<file path="config.mk">
export PLATFORM = asap7
export DESIGN_NAME = cla13_share_arbiter
export DESIGN_NICKNAME = d
export VERILOG_FILES = /design/src/rtl/cla13_share_arbiter.sv
export SDC_FILE = /design/constraint.sdc
export NUM_CORES = 1
export LEC_CHECK = 0
export ABC_AREA = 1
export BUFFER_PORTS_ARGS = -buffer_cell BUFx4_ASAP7_75t_R
export CAP_MARGIN = 10
export CORE_AREA = 2 2 12 12.2
export CORNER = TC
export DETAILED_ROUTE_END_ITERATION = 6
export DIE_AREA = 0 0 14 14.2
export PLACE_DENSITY_LB_ADDON = 0.2
export SLEW_MARGIN = 20
export SYNTH_ARGS = -nofsm -noshare
export SYNTH_HDL_FRONTEND = slang
export SYNTH_SLANG_ARGS = --single-unit
</file>
<file path="constraint.sdc">
# times in ps, capacitances in fF
create_clock -name i_clk -period 700 [get_ports i_clk]
set_clock_uncertainty 15 [all_clocks]
set_input_delay 70 -clock i_clk [delete_from_list [all_inputs] [get_ports i_clk]]
set_output_delay 70 -clock i_clk [all_outputs]
set_load 2 [all_outputs]
</file>
<file path="src/rtl/cla13_share_arbiter.sv">
// Round-robin front end that time-shares one external 13-bit carry-lookahead adder.
// Two registered stages: the operand stage drives the adder and the result stage holds its sum.
module cla13_share_arbiter #(
  parameter int NREQ = 4,
  parameter int IDW  = 2
) (
  input  logic                 i_clk,
  input  logic                 i_rst_n,
  input  logic [NREQ-1:0]      i_req_valid,
  output logic [NREQ-1:0]      o_req_ready,
  input  logic [NREQ*13-1:0]   i_req_a,
  input  logic [NREQ*13-1:0]   i_req_b,
  output logic [12:0]          o_add1,
  output logic [12:0]          o_add2,
  input  logic [13:0]          i_sum,
  output logic                 o_rsp_valid,
  output logic [IDW-1:0]       o_rsp_id,
  output logic [13:0]          o_rsp_result,
  input  logic                 i_rsp_ready
);

  localparam logic [IDW:0]   NREQ_W  = (IDW+1)'(NREQ);
  localparam logic [IDW-1:0] LAST_ID = IDW'(NREQ - 1);

  logic             op_v_r;
  logic [IDW-1:0]   op_id_r;
  logic [12:0]      add1_r;
  logic [12:0]      add2_r;
  logic             rs_v_r;
  logic [IDW-1:0]   rs_id_r;
  logic [13:0]      rs_result_r;
  logic [IDW-1:0]   rr_ptr_r;

  logic             rs_free_s;
  logic             op_adv_s;
  logic             op_free_s;
  logic [NREQ-1:0]  grant_s;
  logic             gnt_any_s;
  logic [IDW-1:0]   gnt_id_s;
  logic [IDW:0]     cand_s;
  logic [IDW:0]     cand_raw_s;
  logic             hit_s;
  logic [12:0]      sel_a_s;
  logic [12:0]      sel_b_s;
  logic [IDW-1:0]   ptr_nxt_s;

  assign rs_free_s = ~rs_v_r | i_rsp_ready;
  assign op_adv_s  = op_v_r & rs_free_s;
  assign op_free_s = ~op_v_r | op_adv_s;

  // Round-robin search upward from rr_ptr; the first valid requester wins.
  always_comb begin
    grant_s    = '0;
    gnt_any_s  = 1'b0;
    gnt_id_s   = '0;
    cand_s     = '0;
    cand_raw_s = '0;
    hit_s      = 1'b0;
    for (int i = 0; i < NREQ; i++) begin
      cand_raw_s = {1'b0, rr_ptr_r} + (IDW+1)'(i);
      cand_s     = (cand_raw_s >= NREQ_W) ? (cand_raw_s - NREQ_W) : cand_raw_s;
      for (int j = 0; j < NREQ; j++) begin
        hit_s      = ~gnt_any_s & i_rst_n & op_free_s & i_req_valid[j] &
                     (cand_s == (IDW+1)'(j));
        grant_s[j] = grant_s[j] | hit_s;
        gnt_id_s   = hit_s ? IDW'(j) : gnt_id_s;
        gnt_any_s  = gnt_any_s | hit_s;
      end
    end
  end

  // Operand select for the granted requester (only the one-hot bit contributes).
  always_comb begin
    sel_a_s = '0;
    sel_b_s = '0;
    for (int j = 0; j < NREQ; j++) begin
      sel_a_s = grant_s[j] ? i_req_a[13*j +: 13] : sel_a_s;
      sel_b_s = grant_s[j] ? i_req_b[13*j +: 13] : sel_b_s;
    end
  end

  assign ptr_nxt_s = (gnt_id_s == LAST_ID) ? '0 : (gnt_id_s + IDW'(1));

  // Operand stage and round-robin pointer; operands keep their value when idle.
  always_ff @(posedge i_clk or negedge i_rst_n) begin
    if (!i_rst_n) begin
      op_v_r   <= 1'b0;
      op_id_r  <= '0;
      add1_r   <= 13'd0;
      add2_r   <= 13'd0;
      rr_ptr_r <= '0;
    end else if (gnt_any_s) begin
      op_v_r   <= 1'b1;
      op_id_r  <= gnt_id_s;
      add1_r   <= sel_a_s;
      add2_r   <= sel_b_s;
      rr_ptr_r <= ptr_nxt_s;
    end else if (op_adv_s) begin
      op_v_r   <= 1'b0;
    end
  end

  // Result stage: captures the adder output as the operand stage advances.
  always_ff @(posedge i_clk or negedge i_rst_n) begin
    if (!i_rst_n) begin
      rs_v_r      <= 1'b0;
      rs_id_r     <= '0;
      rs_result_r <= 14'd0;
    end else if (op_adv_s) begin
      rs_v_r      <= 1'b1;
      rs_id_r     <= op_id_r;
      rs_result_r <= i_sum;
    end else if (i_rsp_ready) begin
      rs_v_r      <= 1'b0;
    end
  end

  assign o_req_ready  = grant_s;
  assign o_add1       = add1_r;
  assign o_add2       = add2_r;
  assign o_rsp_valid  = rs_v_r;
  assign o_rsp_id     = rs_id_r;
  assign o_rsp_result = rs_result_r;

endmodule

</file>
==> flow_metrics.py, run 1 <==
metrics = {
    "synthesis": {
        "ys_seq_area_share_pct": 33.78,
        "synth_cell_types": 30,
        "ys_warn_count": 1,
        "synthTopCellsByArea": "DFFASRHQNx1 (34%), NAND2x1 (16%), NOR2x1 (11%), INVx1 (9.4%), NAND3x1 (8.9%)",
        "synth_largest_area_cell": "DFFASRHQNx1",
        "yosysTopAreaCellShare_pct": 33.78,
        "ys.flop_type": "DFFASRHQNx1",
        "ys_ff_latch": 48,
        "synth.avg_cell_area_um2": 0.1161,
        "synth_common_cells": "INVx1 (116), NAND2x1 (97), NOR2x1 (66)",
        "synth.cell_area_um2": 53.87,
        "yosysMostFrequentCell": "INVx1",
        "async_flop_share_pct": 100.0,
        "synthCells": 464,
    },
    "sta": {
        "slew_viol_final": 0,
        "grt_setup_unrepaired": "false",
        "min_period_ps": 654.9,
        "fmax_ghz": 1.527,
        "max_slew_margin_pct": 38.73,
        "worst_slew_pin_slew_ps": 196.1,
        "finalSetupViolCount": 0,
        "period_share_pct": 93.56,
        "hold_viol": 0,
        "setup_tns_ps": 0,
    },
    "detailed_routing": {
        "firstDrtPassIters": 3,
        "wl_m3_um": 638,
        "m4_length_um": 179,
        "routed_via_density": 5.813,
        "drc": 0,
        "vias": 4406,
        "m2_length_um": 454,
        "ant_nets": 0,
        "drtIter0Drc": 75,
        "route.detailed.wl_per_inst_um": 1.872,
        "wirelength_mm": 1.419,
    },
    "die": {
        "initial_utilization_pct": 54.27,
        "io_pins": 172,
        "die_area_um2": 198.8,
        "die_h_um": 14.20,
        "core_um2": 99.26,
        "die_w_um": 14,
        "num_rows": 37,
    },
    "placement": {
        "postPlaceCellArea_um2": 74.45,
        "hpwlAfterDp_mm": 1.184,
        "port-buffer-count": 171,
        "place_congestion": 0.5653,
    },
    "critical_path": {
        "r2r_slack_ps": 89,
        "cp_cell_sequence": "NOR2x1 > AOI21x1 > OAI21x1 > NOR2x1 > NOR3x1 > NAND3x1 > NAND2x1 > AOI211x1 > NAND3x1 > OAI21x1 > BUFx4",
        "critical_path_class": "reg2out",
        "arrival_ps": 570,
        "path_buf_inv": 1,
        "critical-path-max-stage-delay_ps": 92,
        "cp-end-kind": "output port",
        "reg2reg_to": "o_add1[5]",
        "r2r_cells": 15,
        "required_ps": 615,
        "crit_slowest_cell": "OAI21x1",
        "reg2reg_from": "o_rsp_valid",
        "cp-start-kind": "register",
        "crit_family": "compound AO/OA/AOI/OAI gates",
        "cp_max_fo": 18,
    },
    "global_routing": {
        "grt_max_degree": 49,
        "grt_pass1_vias": 4339,
        "grt_pass1_wl_mm": 2.200,
        "overflow": 0,
        "gr-usage-all-layers_pct": 8.655,
    },
    "min_path": {
        "min_path_type": "in2reg",
        "holdPathStages": 2,
        "worstHoldStart": "i_sum[1]",
        "holdPathEnd": "o_rsp_result[1]",
    },
    "clocking": {
        "clk_pin_slew_worst_paths_ps": 47,
        "ctsHtreeMaxLevel": 2,
        "clk_latency_ps": 58,
        "cts_tree": "done",
        "root_buffer": "BUFx2",
        "numCtsBuffers": 5,
        "cts_resized": 0,
        "clockBufferDepth": 2,
        "numClockSinks": 48,
    },
    "finish": {
        "multi_input_area_um2": 28.55,
        "fin_nets": 808,
        "drive_gt1_share_pct": 32.16,
        "syn_to_final_growth_pct": 40.76,
        "n_fill_cell": 564,
        "design_area_um2": 75.83,
        "antennaDiodeCount": 0,
        "seqCellArea_um2": 18.20,
    },
    "run": {
        "maxCapViolCount": 0,
    },
    "power_and_ir_drop": {
        "ir_drop_uv": 3674,
        "power_density_nw_per_um2": 8526,
        "p_leak_nw": 57.56,
    },
    "status": {
        "status": "complete, no violations",
    },
}
[metal layers]
| layer | global-route usage, % | share of wire (%) |
|---|---|---|
| M3 | 16.72 | 45 |
| M2 | 16.93 | 32 |
| M5 | 5.196 | 10 |
| M6 | 0 | 0 |
| M7 | 0 | 0 |
| M4 | 3.851 | 13 |
[report_power, final]
group / switching [W] / internal [W]
registers: 0.0000237 / 0.000144
logic: 0.000245 / 0.000193
clock network: 0.0000273 / 0.0000135
total: 0.000296 / 0.000351
[cell type report]
| cell class | count | share of cell area (%) |
|---|---|---|
| timing repair buffer | 185 | 24.78 |
| clock inverter | 2 | 0.2307 |
| inverter | 120 | 7.018 |
| multi-input combinational | 275 | 37.65 |
| sequential | 48 | 24.00 |
| tap | 74 | 2.846 |
| tie | 48 | 2.769 |
| clock buffer | 6 | 0.7114 |
[logic make-up (layout without fill, tap and decap cells)]
| group | after synthesis | after routing | synth area share, % |
|---|---|---|---|
| AOI/OAI and AO/OA | 65 | 65 | 13.99 |
| xor gates and xnor gates | 1 | 1 | 0.2977 |
| other | 1 | 48 | 0.08119 |
| DFF | 48 | 48 | 33.78 |
| and+or+nand+nor | 209 | 209 | 38.70 |
| buffers and inverters | 140 | 313 | 13.15 |
[how the worst max path moves through the flow]
stage / start / to / slack [ps] / cells past startpoint
3_3_place_gp: i_rsp_ready / o_req_ready[3] / 74 / 16
6_report: o_rsp_valid / o_req_ready[0] / 45 / 11
2_1_floorplan: i_rsp_ready / o_req_ready[3] / 235 / 15
3_5_place_dp: i_rsp_ready / o_req_ready[3] / 62 / 16
4_1_cts: o_rsp_valid / o_req_ready[3] / 17 / 15
5_1_grt: o_rsp_valid / o_req_ready[0] / 16 / 11
[worst register-to-register path: stages, from the launching register on]
cell and delay [ps]:
DFFASRHQNx1 70, NOR2x1 20, AOI21x1 67, OAI21x1 44, NOR2x1 32, NOR3x1 26
NAND3x1 19, NAND2x1 19, AOI211x1 24, NAND3x1 28, OAI21x1 92, BUFx3 68
NAND2x1 19, OAI21x1 11, NOR2x1 20, NAND3x1 19
[per-stage QoR]
stage	hold WS (ps)	std cells	worst slack, ps	total power (W)	utilization, %
final	15.59	758	45.11	0.0006466	76.40
after global routing	10.05	758	15.75	0.0006750	76.40
after detailed placement	45.80	743	61.94	0.0006037	75.00
after CTS	14.15	751	17.46	0.0006435	75.72
after global placement	43.32	743	74.08	0.0005982	75.00
after floorplan	33.84	511	235.2	0.0004897	-
[timing repair]
action | 4_1_cts | 5_1_grt
setup endpoints to repair | 0 | 1
hold buffers | 0 | 0
setup buffers | 0 | 7
[cells in the final DEF, fill, tap and decap left out, drive strengths merged]
master     instances
TIEHI             48
OA211              1
AO21               6
AND4               1
AND3               3
OAI21             31
OA21              15
AOI211             4
AND5               1
NAND2             99
NOR2              67
XNOR2              1
NOR3               2
OR4                1
AND2               3
OR3                2
AO221              2
INV              122
NAND3             30
DFFASRHQN         48
BUF              191
AOI21              4
AOI22              2
[registers in the layout, indices dropped and copies added, names as in the netlist]
register      count
op_id_r           2
op_v_r            1
rr_ptr_r          2
o_rsp_valid       1
o_rsp_result     14
o_add2           13
o_add1           13
o_rsp_id          2
No activity file was read; power rests on OpenSTA's default activity.
==> inputs of run 2 (changes only) <==
BUFFER_PORTS_ARGS = unset   (was -buffer_cell BUFx4_ASAP7_75t_R)
CORE_AREA = 2 2 11.6 11.8   (was 2 2 12 12.2)
DIE_AREA = 0 0 13.6 13.8   (was 0 0 14 14.2)
DONT_BUFFER_PORTS = 1   (was unset)
==> run 2 against run 1 <==
Fmax grew 2.9%; sequential share of layout area grew 5.8 points; flip-flop and latch count is the same; cell count shrank 18%; sequential power is essentially flat.
==> flow_metrics.py, run 2 (synthesis gave the netlist of run 1 again) <==
metrics = {
    "critical_path": {
        "critical-path-max-stage-delay_ps": 69,
        "path_buf_inv": 3,
        "cp_cell_sequence": "NOR2x1 > AOI21x1 > OAI21x1 > NOR2x1 > INVx2 > NAND2x2 > AOI21x1 > NAND2x1 > AOI211x1 > NAND3x1 > NOR3x1 > AOI21x1 > BUFx3 > INVx1",
        "cp_common_cell": "AOI21x1",
        "cp-start-kind": "register",
        "critical_path_class": "reg2out",
        "cp_max_fo": 16,
        "arrival_ps": 551,
        "cp-end-kind": "output port",
        "crit_family": "simple AND/OR/NAND/NOR gates",
        "crit_slowest_cell": "DFFASRHQNx1",
        "required_ps": 615,
    },
    "detailed_routing": {
        "wl_m3_um": 600,
        "drtIter0Drc": 95,
        "m4_length_um": 164,
        "routed_via_density": 6.334,
        "route.detailed.wl_per_inst_um": 2.109,
        "wirelength_mm": 1.314,
        "m2_length_um": 434,
        "drc": 0,
        "vias": 3946,
        "firstDrtPassIters": 4,
        "ant_nets": 0,
    },
    "die": {
        "die_area_um2": 187.7,
        "die_h_um": 13.80,
        "initial_utilization_pct": 59.98,
        "die_w_um": 13.60,
        "core_um2": 89.81,
        "num_rows": 35,
        "io_pins": 172,
    },
    "power_and_ir_drop": {
        "p_clk_share_pct": 6.7,
        "p_leak_nw": 38.92,
        "ir_drop_uv": 2786,
        "intPower_w": 0.0002776,
        "swShare_pct": 50.51,
        "power_density_nw_per_um2": 9184,
        "combPwrFrac_pct": 63.3,
        "power_switching_w": 0.0002833,
        "power_frac_seq_pct": 30.0,
    },
    "placement": {
        "place_congestion": 0.5705,
        "hpwlAfterDp_mm": 1.092,
        "place_inst": 573,
        "port-buffer-count": 0,
    },
    "finish": {
        "final_common_cell": "INVx1",
        "drive_gt1_share_pct": 16.09,
        "syn_to_final_growth_pct": 13.37,
        "seqCellArea_um2": 18.20,
        "multi_input_area_um2": 28.55,
        "antennaDiodeCount": 0,
        "finalNonFillerCells": 623,
        "mostFrequentLayoutCells": "INVx1 (116), NAND2x1 (97), NOR2x1 (66)",
        "largest_reg_flops": 14,
        "n_fill_cell": 532,
        "fin_nets": 677,
    },
    "status": {
        "status": "complete, no violations",
    },
    "clocking": {
        "numCtsBuffers": 5,
        "numClockSinks": 48,
        "cts_tree": "done",
        "clk_latency_ps": 58,
        "clk_pin_slew_worst_paths_ps": 45,
        "clockBufferDepth": 2,
        "cts_setup_buffers": 0,
        "root_buffer": "BUFx2",
        "ctsHtreeMaxLevel": 2,
    },
    "min_path": {
        "min_path_type": "in2reg",
    },
    "sta": {
        "slew_viol_final": 0,
        "setup_tns_ps": 0,
        "grt_setup_unrepaired": "false",
        "hold_viol": 0,
        "fmax_ghz": 1.572,
        "finalSetupViolCount": 0,
        "period_share_pct": 90.89,
        "max_slew_margin_pct": 30.29,
        "min_period_ps": 636.3,
        "worst_slew_pin_slew_ps": 223.1,
    },
    "global_routing": {
        "grt_max_degree": 49,
        "grt_pass1_vias": 3777,
        "overflow": 0,
        "gr-usage-all-layers_pct": 8.286,
        "grt_pass1_wl_mm": 2.005,
    },
    "run": {
        "maxCapViolCount": 0,
    },
}
==> run 2: changes by cell type in the layout (fill, tap and decap cells not counted) <==
| cell | before | now |
|---|---|---|
| BUFx8 | 1 | 0 |
| INVx4 | 2 | 1 |
| BUFx3 | 12 | 10 |
| BUFx4 | 171 | 0 |
| BUFx2 | 5 | 47 |
| INVx3 | 1 | 2 |
| INVx6 | 0 | 1 |
==> run 2: path summary, 6_finish.rpt <==
| path | start | endpoint | slack, ps | cells after the start |
|---|---|---|---|---|
| setup / recovery | o_rsp_valid | o_req_ready[1] | 64 | 14 |
| hold / removal | i_rsp_ready | op_v_r | 5 | 2 |
| setup reg to reg | o_rsp_valid | op_id_r[1] | 116 | 17 |
| hold reg to reg | op_id_r[0] | op_id_r[0] | 41 | 1 |
| max in group asynchronous | i_rst_n | o_rsp_id[0] | 591 | 1 |
| min in group asynchronous | i_rst_n | o_add2[8] | 25 | 1 |
==> run 2: what timing repair did <==
action | CTS | global route
hold buffers | 42 | 0
setup endpoints to repair | 0 | 0
resized for setup | 0 | 0
endpoints found under the hold margin | 89 | 0
==> run 2: power groups by stage <==
stage / logic [W] / clock network (W) / registers [W]
finish: 0.000355 / 0.0000376 / 0.000168
floorplan: 0.000326 / 0 / 0.000164
CTS: 0.000359 / 0.0000387 / 0.000169
global placement: 0.000344 / 0 / 0.000171
detailed placement: 0.000351 / 0 / 0.000172
global route: 0.000374 / 0.0000407 / 0.000171
==> run 2: per-layer routing <==
metal | global-route usage [%] | vias to the layer above | share of wire (%)
M1 | - | 1498 | -
M2 | 17.17 | 2026 | 33
M3 | 16.05 | 308 | 46
M4 | 3.585 | 112 | 12
M5 | 3.938 | 2 | 8.7
M6 | 0 | 0 | 0
M7 | 0 | - | 0
==> run 2: layout make-up <==
class                   instances  area share (%)
clock buffers                   5          0.5968
clock inverters                 3          0.4536
inverters                     120           8.713
multi-input cells             275           46.74
flip-flops and latches         48           29.79
well taps                      70           3.342
tie cells                      48           3.438
repair buffers                 54           6.923
==> run 2: metrics by stage <==
step | utilization [%] | setup slack, ps | area (um^2) | hold WS [ps] | total power (W)
after detailed placement | 63.88 | 106.8 | 57.37 | 35.09 | 0.0005230
after global placement | 63.56 | 117.1 | 57.08 | 35.26 | 0.0005152
after floorplan | - | 235.2 | 55.93 | 33.84 | 0.0004897
final | 68.00 | 63.74 | 61.08 | 5.022 | 0.0005609
after CTS | 68.00 | 61.69 | 61.08 | 2.207 | 0.0005659
after global routing | 68.00 | 32.69 | 61.08 | 1.598 | 0.0005858
